$ cat config.mk
export PLATFORM = ihp-sg13g2
export DESIGN_NAME = qspi_slave_link
export DESIGN_NICKNAME = d
export VERILOG_FILES = /design/src/rtl/qspi_slave_link.sv
export SDC_FILE = /design/constraint.sdc
export NUM_CORES = 1
export LEC_CHECK = 0
export BUFFER_PORTS_ARGS = -buffer_cell sg13g2_buf_4
export CORE_UTILIZATION = 63
export CTS_CLUSTER_DIAMETER = 80
export DETAILED_ROUTE_END_ITERATION = 6
export HOLD_SLACK_MARGIN = 0.03
export PLACE_DENSITY = 0.87
export SLEW_MARGIN = 20
export SYNTH_ARGS = -nofsm -noshare
export SYNTH_HDL_FRONTEND = slang
export SYNTH_SLANG_ARGS = --single-unit
export TNS_END_PERCENT = 1
$ cat constraint.sdc
create_clock -name clk -period 2.24 [get_ports clk]
set_input_delay 0.112 -clock clk [delete_from_list [all_inputs] [get_ports clk]]
set_output_delay 0.112 -clock clk [all_outputs]
set_load 0.02 [all_outputs]
$ cat src/rtl/qspi_slave_link.sv
// SPI mode-0 slave pin stage: synchronises sclk/ss/io0, shifts bytes MSB first,
// buffers received bytes in a small FIFO and serialises offered tx bytes on io1.
module qspi_slave_link #(
  parameter int unsigned SYNC_STAGES = 2,
  parameter int unsigned RX_DEPTH    = 4,
  parameter logic [7:0]  IDLE_BYTE   = 8'hFF
) (
  input  logic       clk,
  input  logic       reset,
  input  logic       io_sclk,
  input  logic       io_ss,
  input  logic       io_io0,
  output logic       io_io1,
  output logic [7:0] rx_data,
  output logic       rx_valid,
  input  logic       rx_ready,
  input  logic [7:0] tx_data,
  input  logic       tx_valid,
  output logic       tx_ready,
  output logic       rx_overflow,
  output logic       frame_active,
  output logic [7:0] byte_count
);

  localparam int unsigned AW = $clog2(RX_DEPTH);
  localparam logic [AW:0] DEPTH_L = (AW + 1)'(RX_DEPTH);

  localparam logic [1:0] S_WAIT_IDLE = 2'd0;
  localparam logic [1:0] S_IDLE      = 2'd1;
  localparam logic [1:0] S_ACTIVE    = 2'd2;

  logic [SYNC_STAGES-1:0] sclk_sync_q, ss_sync_q, io0_sync_q;
  logic sclk_rise_q, sclk_fall_q, ss_rise_q, ss_fall_q, prime_q;

  logic [1:0]  state_q, state_d;
  logic        frame_active_q, frame_active_d;
  logic [2:0]  bit_cnt_q, bit_cnt_d;
  logic [7:0]  byte_count_q, byte_count_d;
  logic [7:0]  rx_shift_q, rx_shift_d;
  logic [7:0]  tx_shift_q, tx_shift_d;
  logic        byte_done_q, byte_done_d;
  logic        push_q, push_d;
  logic        io1_q, io1_d;
  logic        overflow_q, overflow_d;
  logic        rx_valid_q, rx_valid_d;
  logic [AW:0] wr_ptr_q, wr_ptr_d, rd_ptr_q, rd_ptr_d;
  logic [7:0]  mem_q [RX_DEPTH];

  logic        tx_load_c, pop_c, full_c, wr_en_c;
  logic [AW:0] level_c;

  // Pin synchronisers and registered edge strobes from the two oldest stages
  always_ff @(posedge clk) begin
    if (reset) begin
      sclk_sync_q <= '0;
      ss_sync_q   <= '1;
      io0_sync_q  <= '0;
      sclk_rise_q <= 1'b0;
      sclk_fall_q <= 1'b0;
      ss_rise_q   <= 1'b0;
      ss_fall_q   <= 1'b0;
      prime_q     <= 1'b0;
    end else begin
      sclk_sync_q <= {sclk_sync_q[SYNC_STAGES-2:0], io_sclk};
      ss_sync_q   <= {ss_sync_q[SYNC_STAGES-2:0], io_ss};
      io0_sync_q  <= {io0_sync_q[SYNC_STAGES-2:0], io_io0};
      sclk_rise_q <= sclk_sync_q[SYNC_STAGES-2] & ~sclk_sync_q[SYNC_STAGES-1];
      sclk_fall_q <= ~sclk_sync_q[SYNC_STAGES-2] & sclk_sync_q[SYNC_STAGES-1];
      ss_rise_q   <= ss_sync_q[SYNC_STAGES-2] & ~ss_sync_q[SYNC_STAGES-1];
      ss_fall_q   <= ~ss_sync_q[SYNC_STAGES-2] & ss_sync_q[SYNC_STAGES-1];
      prime_q     <= 1'b1;
    end
  end

  assign level_c = wr_ptr_q - rd_ptr_q;
  assign full_c  = (level_c == DEPTH_L);
  assign pop_c   = rx_valid_q & rx_ready;
  assign wr_en_c = push_q & (~full_c | pop_c);

  always_comb begin
    state_d        = state_q;
    frame_active_d = frame_active_q;
    bit_cnt_d      = bit_cnt_q;
    byte_count_d   = byte_count_q;
    rx_shift_d     = rx_shift_q;
    tx_shift_d     = tx_shift_q;
    byte_done_d    = byte_done_q;
    push_d         = 1'b0;
    tx_load_c      = 1'b0;
    overflow_d     = overflow_q | (push_q & full_c & ~pop_c);
    wr_ptr_d       = wr_en_c ? wr_ptr_q + (AW + 1)'(1) : wr_ptr_q;
    rd_ptr_d       = pop_c ? rd_ptr_q + (AW + 1)'(1) : rd_ptr_q;
    rx_valid_d     = (wr_ptr_d != rd_ptr_d);

    case (state_q)
      // prime_q skips the reset value of the ss chain so an open frame is not mistaken for idle
      S_WAIT_IDLE: if (prime_q && (&ss_sync_q)) state_d = S_IDLE;
      S_IDLE: begin
        if (ss_fall_q) begin
          state_d        = S_ACTIVE;
          frame_active_d = 1'b1;
          bit_cnt_d      = 3'd0;
          byte_count_d   = 8'd0;
          byte_done_d    = 1'b0;
          tx_load_c      = 1'b1;
        end
      end
      S_ACTIVE: begin
        if (ss_rise_q) begin
          state_d        = S_IDLE;
          frame_active_d = 1'b0;
          bit_cnt_d      = 3'd0;
          byte_done_d    = 1'b0;
        end else if (sclk_rise_q) begin
          rx_shift_d = {rx_shift_q[6:0], io0_sync_q[SYNC_STAGES-1]};
          bit_cnt_d  = bit_cnt_q + 3'd1;
          if (bit_cnt_q == 3'd7) begin
            push_d       = 1'b1;
            byte_count_d = byte_count_q + 8'd1;
            byte_done_d  = 1'b1;
          end
        end else if (sclk_fall_q) begin
          if (byte_done_q) begin
            tx_load_c   = 1'b1;
            byte_done_d = 1'b0;
          end else begin
            tx_shift_d = {tx_shift_q[6:0], 1'b0};
          end
        end
      end
      default: state_d = S_WAIT_IDLE;
    endcase

    if (tx_load_c) tx_shift_d = tx_valid ? tx_data : IDLE_BYTE;
    io1_d = (state_d == S_ACTIVE) ? tx_shift_d[7] : 1'b0;
  end

  always_ff @(posedge clk) begin
    if (reset) begin
      state_q        <= S_WAIT_IDLE;
      frame_active_q <= 1'b0;
      bit_cnt_q      <= 3'd0;
      byte_count_q   <= 8'd0;
      rx_shift_q     <= 8'd0;
      tx_shift_q     <= 8'd0;
      byte_done_q    <= 1'b0;
      push_q         <= 1'b0;
      io1_q          <= 1'b0;
      overflow_q     <= 1'b0;
      rx_valid_q     <= 1'b0;
      wr_ptr_q       <= '0;
      rd_ptr_q       <= '0;
    end else begin
      state_q        <= state_d;
      frame_active_q <= frame_active_d;
      bit_cnt_q      <= bit_cnt_d;
      byte_count_q   <= byte_count_d;
      rx_shift_q     <= rx_shift_d;
      tx_shift_q     <= tx_shift_d;
      byte_done_q    <= byte_done_d;
      push_q         <= push_d;
      io1_q          <= io1_d;
      overflow_q     <= overflow_d;
      rx_valid_q     <= rx_valid_d;
      wr_ptr_q       <= wr_ptr_d;
      rd_ptr_q       <= rd_ptr_d;
    end
  end

  // FIFO storage; a write while full lands on the slot being popped this cycle
  always_ff @(posedge clk) begin
    if (wr_en_c) mem_q[wr_ptr_q[AW-1:0]] <= rx_shift_q;
  end

  assign rx_data      = mem_q[rd_ptr_q[AW-1:0]];
  assign rx_valid     = rx_valid_q;
  assign tx_ready     = tx_load_c & tx_valid;
  assign io_io1       = io1_q;
  assign rx_overflow  = overflow_q;
  assign frame_active = frame_active_q;
  assign byte_count   = byte_count_q;

endmodule

# Word-level counts from Yosys, hierarchy flattened
# Memories as Yosys holds them, arrays and structs flattened. A register that Yosys moved wholly into a read port is not among the register bits.
# Index checks and enable logic that the tools add are counted.
# op_classes
reduce_logical,14
n_mux,42
n_lt_le_gt_ge,0
shift,0
div_mod_pow,0
n_bitwise,21
addsub,5
n_eq_ne,17
multipliers,0
# op_table
cell,n
$mux W8,11
$mux W1,16
$pmux W8 S2,1
$mux W3,5
$ne A2 B2 Y1 const B,5
$not A1 Y1,10
$reduce_and A5 Y1,2
$add A3 B1 Y3 const B,3
$and A1 B1 Y1,9
$reduce_and A3 Y1,3
$add A8 B1 Y8 const B,1
$mux W2,4
$ne A4 B4 Y1 const B,2
$eq A3 B3 Y1 const B,2
$ne A2 B1 Y1 const B,3
$pmux W1 S2,3
$pmux W2 S3,1
$pmux W3 S2,1
$reduce_bool A2 Y1,3
$eq A2 B2 Y1 const B,2
$reduce_and A4 Y1,1
$reduce_or A4 Y1,1
$ne A3 B3 Y1,1
$ne A3 B3 Y1 const B,1
other kinds (7),8
# word_totals
elab_cells,122
ram_bits,32
mem_bits_ro,0
regBits,52
output_inout_bits,21
in_bits,15
latch_bits,0
mem_count,1
# mem_list
name,depth,width,read_ports,rd_clocked_by_memory_dff,wr,line,source
mem_q,4,8,1,1,1,47,logic [7:0] mem_q [RX_DEPTH];

# Depth between registers and ports, before layout
# Gate-level depths: netlist (run 1).
# depth
word_depth,7
ltp_mapped,7
depth_no_buf,6

# Worst setup path after synthesis (run 1)
# Ideal clock, no wire load.
# synth_path
kind,register to register
start,reg wr_ptr_q[1]
end,mem mem_q[0][0]
required_time_ns,2.118
stages_incl_launch_ff,8
synth_period_minus_slack_ns,1.145
setup_ns,0.122
arrival_ns,1.023
path_buffers,1
setup_slack_ns,1.095
cell_sequence,dfrbpq_1 -> xnor2_1 -> and2_1 -> and2_1 -> a21oi_1 -> nor2b_1 -> buf_2 -> mux2_1
# synth_between
elab_chain_len,7
# synth_lines
element,line,source
"start, declared",46,"logic [AW:0] wr_ptr_q, wr_ptr_d, rd_ptr_q, rd_ptr_d;"
"start signal, assigned",165,wr_ptr_q <= wr_ptr_d;
$sub A3 B3 Y3,75,assign level_c = wr_ptr_q - rd_ptr_q;
$eq A3 B3 Y1,76,assign full_c = (level_c == DEPTH_L);
$not A1 Y1,78,assign wr_en_c = push_q & (~full_c | pop_c);
$or A1 B1 Y1,78,
$and A1 B1 Y1,78,
$mux W1,172,if (wr_en_c) mem_q[wr_ptr_q[AW-1:0]] <= rx_shift_q;
$mux W1 (implied by the code),172,
"end, declared",47,
# Several ways; a longest one is shown, not always the timed one.

# Worst setup path in the final report (run 1)
# layout_path
start,reg state_q[1]
end,out tx_ready
# layout_between
elab_chain_len,3
elab_cells_between_ends,4
cone_classes,eq/ne: 2; mux: 1; bitwise: 1
# layout_lines
element,line,source
"start, declared",35,"logic [1:0] state_q, state_d;"
"start signal, assigned",154,state_q <= state_d;
$eq A2 B2 Y1 / $eq A2 B1 Y1 (equally long branches),95,case (state_q)
$pmux W1 S2 (*),95,
$and A1 B1 Y1 (*),177,assign tx_ready = tx_load_c & tx_valid;
"end, declared",19,"output logic tx_ready,"
# Every way passes the cells marked *; elsewhere a longest branch is shown, timed or not.

==> impl.org, run 1 <==
** Synthesis
- The share of synthesized area in the top cell type comes to 0.5930.
- Yosys attributes the largest share of cell area to dfrbpq_1 (59%), mux2_1 (8.6%), mux4_1 (4.4%).
- Share of the yosys chip area belonging to registers :: 0.5930
- The netlist uses 32 different library cells.
- The average instance in the mapped netlist occupies ~21 µm².
- Yosys Warn Count :: 1
- Total of flip-flops plus latches after synthesis :: 84
- Synthesized netlist cell count :: 331
- Cell taking the most area after synthesis :: dfrbpq_1
- In this run the cell area of the synthesized design comes to a little under 7000 µm².

** Critical path
- The cell family contributing the most delay on the critical path is simple AND/OR/NAND/NOR gates.
- Worst path bufs/invs :: 1
- The number of cells on the worst reg-to-reg path is 6.
- The worst setup path is of the reg -> out kind.
- Cell count along the critical path :: 5
- The critical path ends at tx_ready.
- The worst setup path is launched from a flip-flop.
- Worst R2R End :: mem_q[0][5]
- Kind of end point of the critical path :: output port
- The worst register-to-register path begins at wr_ptr_q[1].
- Along the worst path, the maximum fanout reaches 7.
- On the worst path, the slowest cell contributes a delay of 0.27 ns.
- Critical Path AT :: 1.42 ns
- The most critical setup path has its startpoint at state_q[1].
- The signal on the critical path passes through nor2b_2, and4_1, a21o_1, and2_1, buf_4.
- Flop-to-flop setup slack :: 0.78 ns
- At the worst endpoint, the required time is around 2.1 ns.
- For this design, the slowest cell found on the critical path is and4_1.

** Clocking
- The later pin in the worst-skew pair is clocked with a latency of between 0.3 and 0.4 ns.
- TritonCTS clock tree :: done
- Library cell used as clock root buffer :: buf_4
- After clock tree synthesis, the clock-pin slew on the worst setup and hold paths is 0.03 ns.
- Once the clock tree was built, the setup fixing pass inserted 0 buffers.
- Clock tree synthesis inserted a total of 17 buffers.
- Number of H-tree levels :: 4
- Clock net sink count :: 84
- The clock passes through at most 2 buffers.

** STA
- Based on the critical path, the design can be clocked at up to roughly 650 MHz.
- The number of max-fanout violations in the final report came to 1.
- Of the available clock period, the critical path in the final layout requires 0.6853.
- Largest clock skew in the final design :: 0.004604 ns
- Relative max-transition margin :: 0.8269
- After layout, the minimum clock period comes to between 1.5 and 2 ns.
- Slew Limit Fails :: 0
- Unrepaired setup endpoints after global routing :: no
- Slew at the pin with the worst max-slew slack :: between 0.4 and 0.5 ns
- Setup-failing EPs final :: 0
- The hold violation count in the final report was 0.
- In the final timing run, aggregate negative setup slack is 0 ns.
- Min setup slack post-route :: a little over 0.7 ns

** Job
- The tool flagged a number of max-cap violations equal to 0.

** Floorplanning
- Number of standard-cell rows in the floorplan :: 27
- After floorplanning, the core was sized to cover between 10000 and 15000 µm².
- Tapcell Cnt :: 0
- Top-level I/O count :: 36
- Effective utilization at floorplan :: 0.6498
- Die width :: ~140 µm
- The die covers 19590 µm².
- Die Height :: between 100 and 150 µm

** Routing
- The routed layout has roughly 2700 vias.
- For this run, design rule violations remaining after detail routing come to 0.
- Remaining antenna violation count :: 0
- After detailed routing, the average wire length per cell comes to 21.57 µm.
- In the routed layout, each cell is associated on average with a via count of 5.572.
- The detailed router finished its first iteration with between 150 and 200 violations.
- Total Routed Length :: between 10000 and 15000 µm
- Pre-Repair DR Iteration Count :: 4

** Power and ir drop
- Overall power consumption :: ~3100 µW
- The worst-case IR drop observed on VDD is 2515 µV.
- Power spread over the standard cell area amounts to 358.6 nW/µm².
- Leak Pwr :: 0.1877 µW

** Global routing
- For this run, the total global-route usage over all layers was measured as 0.07937.
- The first global-routing pass estimated around 17000 µm of wire.
- Largest net degree at the start of global routing :: 17
- The via count of the first global-routing pass is between 2000 and 3000.
- Number of antenna violations at the first check in global routing :: 0
- Congestion Overflow GR :: 0

** Placement
- Placement Cell Area :: 8034 µm²
- Prior to clock tree synthesis, the placed netlist has a worst setup slack of roughly 0.79 ns.
- GPL Wtd Cong :: about 0.5
- Detailed placer's ending HPWL :: roughly 8000 µm
- Number of port buffers :: 35

** Run status
- The run finished, with violations left.
- Violations in the final reports :: max-fanout violations

** Cells and area
- Finished Cell Area :: 8638 µm²
- Signed area change from the synthesized netlist to the final layout :: 24.47%
- Count of inserted antenna diode cells :: 0
- Commonest cells after routing, fill and taps aside :: dfrbpq_1 (84), tiehi (84), buf_4 (36), mux2_1 (33), a21oi_1 (31)
- At the end of the flow, the number of nets in the layout was approximately 490.
- Of the cells placed in the final design, the portion with a size suffix greater than 1 is 0.1235.

** Hold path
- Path category of the worst min-delay check :: in -> reg
- The worst hold path passes through 4 cells.
==> where the power goes <==
| part | total, µW | internal [µW] | switching [µW] |
|---|---|---|---|
| logic | 96.3 | 47.3 | 48.9 |
| clock network | 938 | 554 | 384 |
| registers | 2060 | 2050 | 10.3 |
==> cells by family after synthesis <==
group,share of synthesized area
other,0.001046
buffers and inverters,0.02327
XOR/XNOR,0.03556
multiplexers,0.1302
AO/OA/AOI/OAI,0.07658
AND/OR/NAND/NOR,0.1404
flip-flops,0.5930
==> synth_stat cells <==
| cell | instances |
|---|---|
| tiehi | 1 |
| nand3b_1 | 4 |
| buf_2 | 5 |
| and2_1 | 5 |
| o21ai_1 | 17 |
| xor2_1 | 9 |
| or3_2 | 1 |
| buf_1 | 7 |
| nand2_2 | 2 |
| xnor2_1 | 8 |
| a22oi_1 | 5 |
| mux2_1 | 33 |
| nand2b_2 | 1 |
| a21oi_1 | 31 |
| nand2b_1 | 6 |
| nor3_1 | 9 |
| nor2_1 | 25 |
| a221oi_1 | 2 |
| mux4_1 | 8 |
| nand2_1 | 24 |
| nand4_1 | 4 |
| and4_1 | 3 |
| a21o_1 | 1 |
| nor2b_1 | 5 |
| nor3_2 | 1 |
| nor2_2 | 1 |
| dfrbpq_1 | 84 |
| inv_1 | 12 |
| or2_1 | 4 |
| nand3_1 | 7 |
| and3_1 | 4 |
| nor2b_2 | 2 |
==> registers in the layout (all words and copies together), names as in the netlist, 2 cells and up <==
name         count
mem_q           32
byte_count       8
rx_shift_q       8
tx_shift_q       8
bit_cnt_q        3
rd_ptr_q         3
wr_ptr_q         3
io0_sync_q       2
sclk_sync_q      2
ss_sync_q        2
state_q          2
==> what timing repair did <==
item / in CTS / in global routing
hold endpoints to repair: 13 / 0
resized for setup: 0 / 0
hold buffers: 9 / 0
==> cell type report <==
class,count,area [µm²]
tie cells,84,609.6
clock buffers,17,391.9
multi-input cells,222,2656
clock inverters,12,65.32
inverters,12,65.32
repair buffers,55,734.8
flip-flops and latches,84,4115
fillers,391,2041
==> metal layers <==
metal | up-vias | global-route usage | routed length (µm)
Metal5 | - | 0 | 0
Metal1 | 1453 | - | -
Metal4 | 0 | 0.002852 | 374
Metal3 | 76 | 0.1144 | 4224
Metal2 | 1179 | 0.2125 | 5884
==> per-stage QoR <==
step                  util  std cells  hold WS, ns
global route        0.8089        486      0.05960
global placement    0.7523        448       0.2414
CTS                 0.8089        486      0.06252
finish              0.8089        486      0.07914
floorplan                -        414       0.2021
detailed placement  0.7523        448       0.2454
==> worst min path at each step <==
stage,startpoint,endpoint,slack [ns]
final,tx_data[7],tx_shift_q[7],0.08
after floorplan,io_io0,io0_sync_q[0],0.20
after detailed placement,sclk_sync_q[1],sclk_rise_q,0.25
after global placement,sclk_sync_q[1],sclk_rise_q,0.24
after global routing,tx_data[7],tx_shift_q[7],0.06
after CTS,tx_valid,tx_shift_q[7],0.06
==> worst min-delay path: cells and delay by family <==
| kind | cells | cell delay [ns] |
|---|---|---|
| compound gates | 1 | 0.07 |
| buf+inv | 1 | 0.06 |
| simple gates | 2 | 0.14 |
Power figures use the tool's default switching activity.
==> inputs of run 2 (changes only) <==
- ABC_AREA: unset -> 1
- CORE_UTILIZATION: 63 -> 58
- PLACE_DENSITY: 0.87 -> 0.81
- clock period: 2.24 -> 1.6 ns (I/O delays scaled with it)
==> run 2 against run 1 <==
Compared with the run above:
- the flow still finishes with violations (max-fanout violations)
- count of clock-buffer cells in the layout stayed put
- synthesized area shrank 0.73%
- global-route usage up 0.49 points
- critical endpoint unchanged
- clock power increased by 41%
- clock skew is 0.0022 ns lower
- highest routed layer unchanged
- cell count up 19%
- worst setup slack lost 0.57 ns
==> impl.org, run 2 <==
** Power and ir drop
- PD cells :: 491.6 nW/µm² (+37%)
- The worst IR drop on VDD came to 8028 µV (+220%).
- Leak Pwr :: 0.2246 µW (+20%)

** Synthesis
- Yosys Warn Count :: 1 (unchanged)
- Post-synth cell types :: 24 (-25%)
- Cell taking the most area after synthesis :: dfrbpq_1
- Cell types with the largest area share after synthesis :: dfrbpq_1 (60%), nand2_1 (7.7%), o21ai_1 (7.6%)
- In the synthesized netlist the dominant register cell turns out to be dfrbpq_1.
- Area of the mapped netlist :: 6889 µm² (-0.73%)
- Total of flip-flops plus latches after synthesis :: 84 (unchanged)
- Share of the yosys chip area belonging to registers :: 0.5974 (+0.004415)
- The area share of the largest cell type after synthesis is 0.5974 (+0.004415).
- The average size of a mapped cell was 16.68 µm² (-20%).
- Top cells by instance count after synthesis :: dfrbpq_1 (84), nand2_1 (73), o21ai_1 (58), nor2_1 (36), inv_1 (35)
- Dominant cell by count in the synthesized netlist :: dfrbpq_1
- Synthesized netlist cell count :: 413 (+25%)

** Global routing
- First-pass GRT wire length :: 19350 µm (+11%)
- The total global-route track usage was 0.08431 (+0.004936).
- Largest net degree at the start of global routing :: 17 (unchanged)
- The number of antenna violations at the first check in global routing came to 0 (unchanged).
- Via count of the first global-routing pass :: 3157 (+13%)
- The total congestion overflow after global routing is 0 (unchanged).

** Critical path
- Reg2Reg Launch Point :: wr_ptr_q[0]
- The worst setup path is captured at an output port.
- Crit. Startpoint :: state_q[1]
- Worst path bufs/invs :: 2 (+1)
- The cell family contributing the most delay on the critical path is simple AND/OR/NAND/NOR gates.
- In this run the critical register-to-register path is captured at mem_q[1][7].
- The peak fanout along the critical path is 4 (-3).
- Classification of the worst setup path :: reg -> out
- Critical path capture point :: tx_ready
- Flop-to-flop setup slack :: 0.22 ns (-0.56 ns)
- Kind of start point of the critical path :: flip-flop
- The data arrival time at the worst-slack endpoint came to 1.39 ns (-0.03 ns).
- The slowest stage of the critical path belongs to the cell dfrbpq_1.
- The required time of the critical path came to 1.52 ns (-0.61 ns).
- The critical path's largest stage delay is 0.21 ns (-0.06 ns).
- The instance count on the critical path came to 9 (+4).
- Cells traversed along the worst timing path :: inv_2, nor2_2, nand2_2, nor2_1, nand2_1, nand2_1, nand2b_2, nor2_1, buf_4
- Path depth of the worst reg2reg path :: 10 (+4)

** Placement
- The standard cell area after detailed placement was 8050 µm² (+0.20%).
- The placed wire-length estimate is 8686 µm (+9.2%).
- Placement Setup Slack :: 0.2500 ns (-0.5354 ns)
- GPL Wtd Cong :: 0.4648 (-8.2%)
- The number of I/O port buffers came to 35 (unchanged).

** Routing
- DRC violation total after the first TritonRoute iteration :: 189 (+11%)
- Pre-Repair DR Iteration Count :: 6 (+2)
- Total Routed Length :: 11580 µm (+10%)
- The via count came to 3136 (+16%).
- WL/cell :: 19.97 µm (-7.4%)
- Total DRC errors in the routed layout :: 0 (unchanged)
- The average vias per placed instance came to 5.407 (-3.0%).
- The post-route antenna net violation count was 0 (unchanged).

** Clocking
- The hold buffer count at CTS was 12 (+3).
- Buffers from clock root to sink, at most :: 2 (unchanged)
- The worst-skew pair later-pin latency is 0.34 ns (about the same).
- The clock net sink count was 84 (unchanged).
- Library cell used as clock root buffer :: buf_4
- The number of levels in the clock H-tree is 4 (unchanged).
- Clock transition at the registers of the reported paths :: 0.03 ns (about the same)
- TritonCTS built the clock tree.
- The count of buffers added by post-CTS timing repair for setup came to 0 (unchanged).
- Post-cts gate resize count :: 0 (unchanged)
- Cts bufs inserted :: 17 (unchanged)

** Floorplanning
- Effective utilization at floorplan :: 0.6000 (-0.04982)
- The y dimension of the die is 144.0 µm (+2.9%).
- Top-level I/O count :: 36 (unchanged)
- The die footprint is 20730 µm² (+5.8%).
- Number of standard-cell rows in the floorplan :: 28 (+3.7%)
- Core Area :: 11480 µm² (+7.5%)
- Tapcell Cnt :: 0 (unchanged)
- The horizontal die dimension is 144.0 µm (+2.9%).

** STA
- The total setup violations reported at the end of the flow came to 0 (unchanged).
- The relative slew slack came to 0.8496 (+0.02275).
- The slew at the pin with the worst max-slew slack is 0.3770 ns (-0.05704 ns).
- The total negative slack is 0 ns (unchanged).
- The clock skew was 0.002362 ns (-0.002243 ns).
- Unrepaired setup endpoints after global routing :: no
- The routed design could run at a clock period as short as 1.468 ns.
- Min setup slack post-route :: 0.1316 ns (-0.5733 ns)
- The hold violation count in the final report was 0 (unchanged).
- The count of pins over their slew limit was 0 (unchanged).
- Pins over their fanout limit :: 1 (unchanged)
- Derived from the worst setup path, the maximum achievable clock frequency is between 600 and 700 MHz.
- Final period utilization :: 0.9177

** Hold path
- The worst hold path cell count is 5 (+1).
- Path category of the worst min-delay check :: in -> reg

** Cells and area
- The fraction of layout cells with a size suffix above 1 was 0.1138 (-0.009664).
- The count of fill cells added during filler insertion is 502 (+28%).
- Count of inserted antenna diode cells :: 0 (unchanged)
- Finished Cell Area :: 8704 µm² (+0.76%)
- In the layout the commonest cells are dfrbpq_1 (84), tiehi (84), nand2_1 (73), o21ai_1 (58), inv_1 (47).
- The number of flip-flops under the largest register name was 32 (unchanged).
- Signed area change from the synthesized netlist to the final layout :: 26.34%
- Number of nets in the finished design :: 585 (+19%)

** Job
- Max-capacitance violation count :: 0 (unchanged)

** Run status
- The flow ran to the end, but the final reports show violations.
- The checks that failed: max-fanout violations.
==> run 2: cell types whose count changed after synthesis, sizes merged, moves of 9 or more <==
cell and delta:
a22oi +13, inv +26, mux2 -33, nand2 +52, nand2b +9, nor2 +14, o21ai +41
==> run 2: per-layer routing <==
metal   share of wire  global-route usage  wire (µm)
Metal5              0                   0          0
Metal4          0.039                   0        450
Metal3           0.38              0.1139       4363
Metal2           0.58              0.2380       6769
==> run 2: kinds of logic (layout without fill, tap and decap cells) <==
logic type | count (synthesis) | after routing | share of synthesized area
other | 1 | 84 | 0.001054
XOR/XNOR | 9 | 9 | 0.01896
AND/OR/NAND/NOR | 161 | 161 | 0.1902
buffers and inverters | 51 | 135 | 0.04609
flip-flops | 84 | 84 | 0.5974
AO/OA/AOI/OAI | 107 | 107 | 0.1463
==> run 2: how the worst min path moves through the flow <==
stage                   from             end  slack [ns]
CTS                 rx_ready     rd_ptr_q[0]        0.03
finish              rx_ready     rd_ptr_q[0]        0.05
floorplan             io_io0   io0_sync_q[0]        0.17
detailed placement   io_sclk  sclk_sync_q[0]        0.24
global placement      io_io0   io0_sync_q[0]        0.23
global route        rx_ready     rd_ptr_q[0]        0.06
==> run 2: layout make-up <==
type | instances | area [µm²] | area share
Sequential cell | 84 | 4115 | 0.4728
Clock buffer | 17 | 391.9 | 0.04503
Clock inverter | 12 | 65.32 | 0.007505
Tie cell | 84 | 609.6 | 0.07004
Inverter | 38 | 215.9 | 0.02481
Multi-Input combinational cell | 277 | 2449 | 0.2814
Timing Repair Buffer | 68 | 856.4 | 0.09839
==> run 2: power by group <==
group / switching (µW) / internal (µW)
Sequential: 4.61 / 2850
Clock: 546 / 777
Combinational: 56.8 / 45.7
Total: 607 / 3670
==> run 2: through the flow <==
stage          hold slack (ns)  power, µW    util  instances
5_1_grt                0.05729       4404  0.7581        580
4_1_cts                0.03162       4295  0.7581        580
2_1_floorplan           0.1701       2932       -        496
3_3_place_gp            0.2332       2960  0.7012        539
3_5_place_dp            0.2356       2962  0.7012        539
6_report               0.04553       4279  0.7581        580
==> run 2: worst reg2reg max path, stage by stage, from the launching register on <==
cell	delay (ns)
dfrbpq_1	0.23
inv_1	0.09
nand2_1	0.05
nand2_1	0.05
nor2_1	0.09
nand2_1	0.13
nand4_1	0.10
buf_1	0.17
buf_1	0.20
nand2_1	0.09
o21ai_1	0.06
==> inputs of run 3 (changes only) <==
==> constraint.sdc (replaced) <==
create_clock -name clk -period 1.6 [get_ports clk]
set_input_delay 0.32 -clock clk [delete_from_list [all_inputs] [get_ports clk]]
set_output_delay 0.32 -clock clk [all_outputs]
set_load 0.02 [all_outputs]
==> run 3 against run 2 <==
Compared with the run above:
- largest power group unchanged
- die area did not move
- largest cell class unchanged
- hold slack improved by 0.085 ns
- sequential cell count did not move
- register-to-register slack improved by 0.03 ns
- final area fell by 1.2%
- the run still ends with max-fanout violations unresolved
- critical path depth did not move
- maximum frequency fell by 3.7%
- global-route usage fell by 0.58 points
- sequential power barely moved
- critical path type unchanged
- clock skew rose by 0.0030 ns
==> impl.org, run 3 (synthesis results as in run 2) <==
** Hold path
- The worst hold path cell count was 2 (-3).
- The min-delay analysis places its worst path in the category in -> reg.

** STA
- The fmax is 656.0 MHz (-3.7%).
- The total setup violations reported at the end of the flow came to 0 (unchanged).
- The slew at the pin with the worst max-slew slack is 0.1899 ns (-0.1871 ns).
- The number of max-fanout violations in the final report was 1 (unchanged).
- Final period utilization :: 0.9528 (+0.03501)
- Relative max-transition margin :: 0.9243 (+0.07464)
- The count of pins over their slew limit is 0 (unchanged).
- The clock period minus final worst setup slack came to 1.524 ns (+0.05602 ns).
- The clock skew came to 0.005386 ns (+0.003025 ns).
- Hold violation total from the final report :: 0 (unchanged)

** Global routing
- The total congestion overflow after global routing came to 0 (unchanged).
- Global-route track usage on Metal4 :: 0 (unchanged)
- The total global-route track usage is 0.07847 (-0.005838).
- The Metal2 capacity usage during global routing is 0.2135 (-0.02443).
- Largest net degree at the start of global routing :: 17 (unchanged)
- Metal2 is the most crowded layer.
- The Metal3 demand-to-capacity share in global routing was 0.1122 (-0.001747).
- The number of antenna violations at the first check in global routing was 0 (unchanged).
- Via count of the first global-routing pass :: 3106 (-1.6%)
- First-pass GRT wire length :: 18450 µm (-4.7%)

** Floorplanning
- The horizontal die dimension came to 144.0 µm (unchanged).
- Core Area :: 11480 µm² (unchanged)
- Top-level I/O count :: 36 (unchanged)
- The initial core utilization came to 0.6000 (unchanged).
- Number of standard-cell rows in the floorplan :: 28 (unchanged)
- Tapcell Cnt :: 0 (unchanged)
- Overall die area :: 20730 µm² (unchanged)
- The y dimension of the die is 144.0 µm (unchanged).

** Power and ir drop
- The power density relative to cell area is 495.2 nW/µm² (+0.73%).
- The worst IR drop on VDD came to 8360 µV (+4.1%).
- The cell leakage power is 0.2264 µW (+0.77%).
- The power after layout was 4257 µW (-0.51%).

** Routing
- DRC violation total after the first TritonRoute iteration :: 148 (-22%)
- Total DRC errors in the routed layout :: 0 (unchanged)
- WL/cell :: 19.11 µm (-4.3%)
- The post-route antenna net violation count came to 0 (unchanged).
- The average vias per placed instance was 5.186 (-4.1%).
- The via count came to 2982 (-4.9%).
- The length of the first detailed-routing pass in iterations is 4 (-2).
- Total Routed Length :: 10990 µm (-5.1%)

** Cells and area
- Share of cells above drive strength 1 :: 0.1391 (+0.02534)
- Most common cell after layout, fill and taps aside :: tiehi
- The number of flip-flops under the largest register name is 32 (unchanged).
- Count of inserted antenna diode cells :: 0 (unchanged)
- From synthesis to final layout, the design area changed by 24.78%.
- The library cells used most frequently in the layout, excluding fill and tap cells, are tiehi (84), dfrbpq_1 (82), nand2_1 (70), o21ai_1 (58), inv_1 (44).
- Number of nets in the finished design :: 580 (-0.85%)
- Number of standard cells in the layout, taps in and fillers out :: 575 (-0.86%)

** Placement
- Placed cell count :: 541 (+0.37%)
- Number of port buffers :: 35 (unchanged)
- The final weighted congestion in routability-driven placement was 0.4626 (-0.47%).
- The placed wire-length estimate came to 8491 µm (-2.2%).

** Job
- The number of max-cap violations came to 0 (unchanged).

** Run status
- The final reports fail on max-fanout violations.
- The run finished, with violations left.

** Clocking
- Cts bufs inserted :: 17 (unchanged)
- The clock net sink count came to 84 (unchanged).
- TritonCTS clock tree :: done
- The hold buffer count at CTS came to 0 (-12).
- The clock-pin transition on the worst setup and hold timing paths is 0.03 ns (about the same).
- Source-to-sink clock delay at the later pin of the worst-skew pair :: 0.33 ns (about the same)
- Number of H-tree levels :: 4 (unchanged)
- CTS placed an instance of buf_4 at the clock tree root.
- The maximum buffer depth of the clock tree is 2 (unchanged).

** Critical path
- Path depth of the worst reg2reg path :: 11 (+1)
- The data arrival time at the worst-slack endpoint is 1.20 ns (-0.19 ns).
- The peak fanout along the critical path came to 4 (unchanged).
- Flop-to-flop setup slack :: 0.25 ns (+0.03 ns)
- Kind of end point of the critical path :: output port
- Crit path required time :: 1.28 ns (-0.24 ns)
- Classification of the worst setup path :: reg -> out
- The worst setup path is launched from a flip-flop.
## run 3: worst max-delay path, cell delays in order (launching register included)
cell      delay (ns)
dfrbpq_2        0.20
inv_2           0.03
nor2_2          0.07
nand2_2         0.09
nor2_2          0.09
nand2_2         0.08
nand2_2         0.05
nand2b_2        0.08
nor2_2          0.07
buf_4           0.11
## run 3: through the flow
step                setup WS (ns)  hold WS [ns]    util  instance area, µm²   TNS, ns
finish                    0.07560        0.1307  0.7487                8597         0
detailed placement         0.1625        0.2510  0.7024                8065         0
global placement           0.2029        0.2389  0.7024                8065         0
CTS                      0.007663        0.1217  0.7438                8540         0
global route             -0.01628        0.1106  0.7487                8597  -0.01628
floorplan                  0.4181        0.2341       -                7492         0
## run 3: cell type report
cell class,count,area (µm²)
inverters,38,221.4
clock inverters,12,65.32
fillers,525,2885
clock buffers,17,391.9
tie cells,84,609.6
flip-flops and latches,84,4119
multi-input cells,277,2475
repair buffers,63,714.9
## run 3: power breakdown
group          switching (µW)  internal [µW]  total (µW)
sequential               4.68           2850        2850
combinational            53.7           31.1        84.9
clock                     542            776        1320
total                     601           3660        4260
## run 3: final timing paths
kind | from | to
worst max-delay path | state_q[1] | tx_ready
worst min-delay path | reset | io0_sync_q[1]
worst max register to register | wr_ptr_q[0] | mem_q[2][4]
worst min register to register | sclk_sync_q[1] | sclk_rise_q
## run 3: layer usage
metal / share of wire / wire, µm
Metal5: 0.00027 / 3
Metal4: 0.0083 / 91
Metal3: 0.39 / 4255
Metal2: 0.60 / 6639
## run 3: what timing repair did
action / 4_1_cts / 5_1_grt
endpoints found under the setup margin: 9 / 9
setup buffers: 0 / 5
resized for setup: 6 / 8
hold endpoints to repair: 0 / 0
pin swaps: 0 / 3
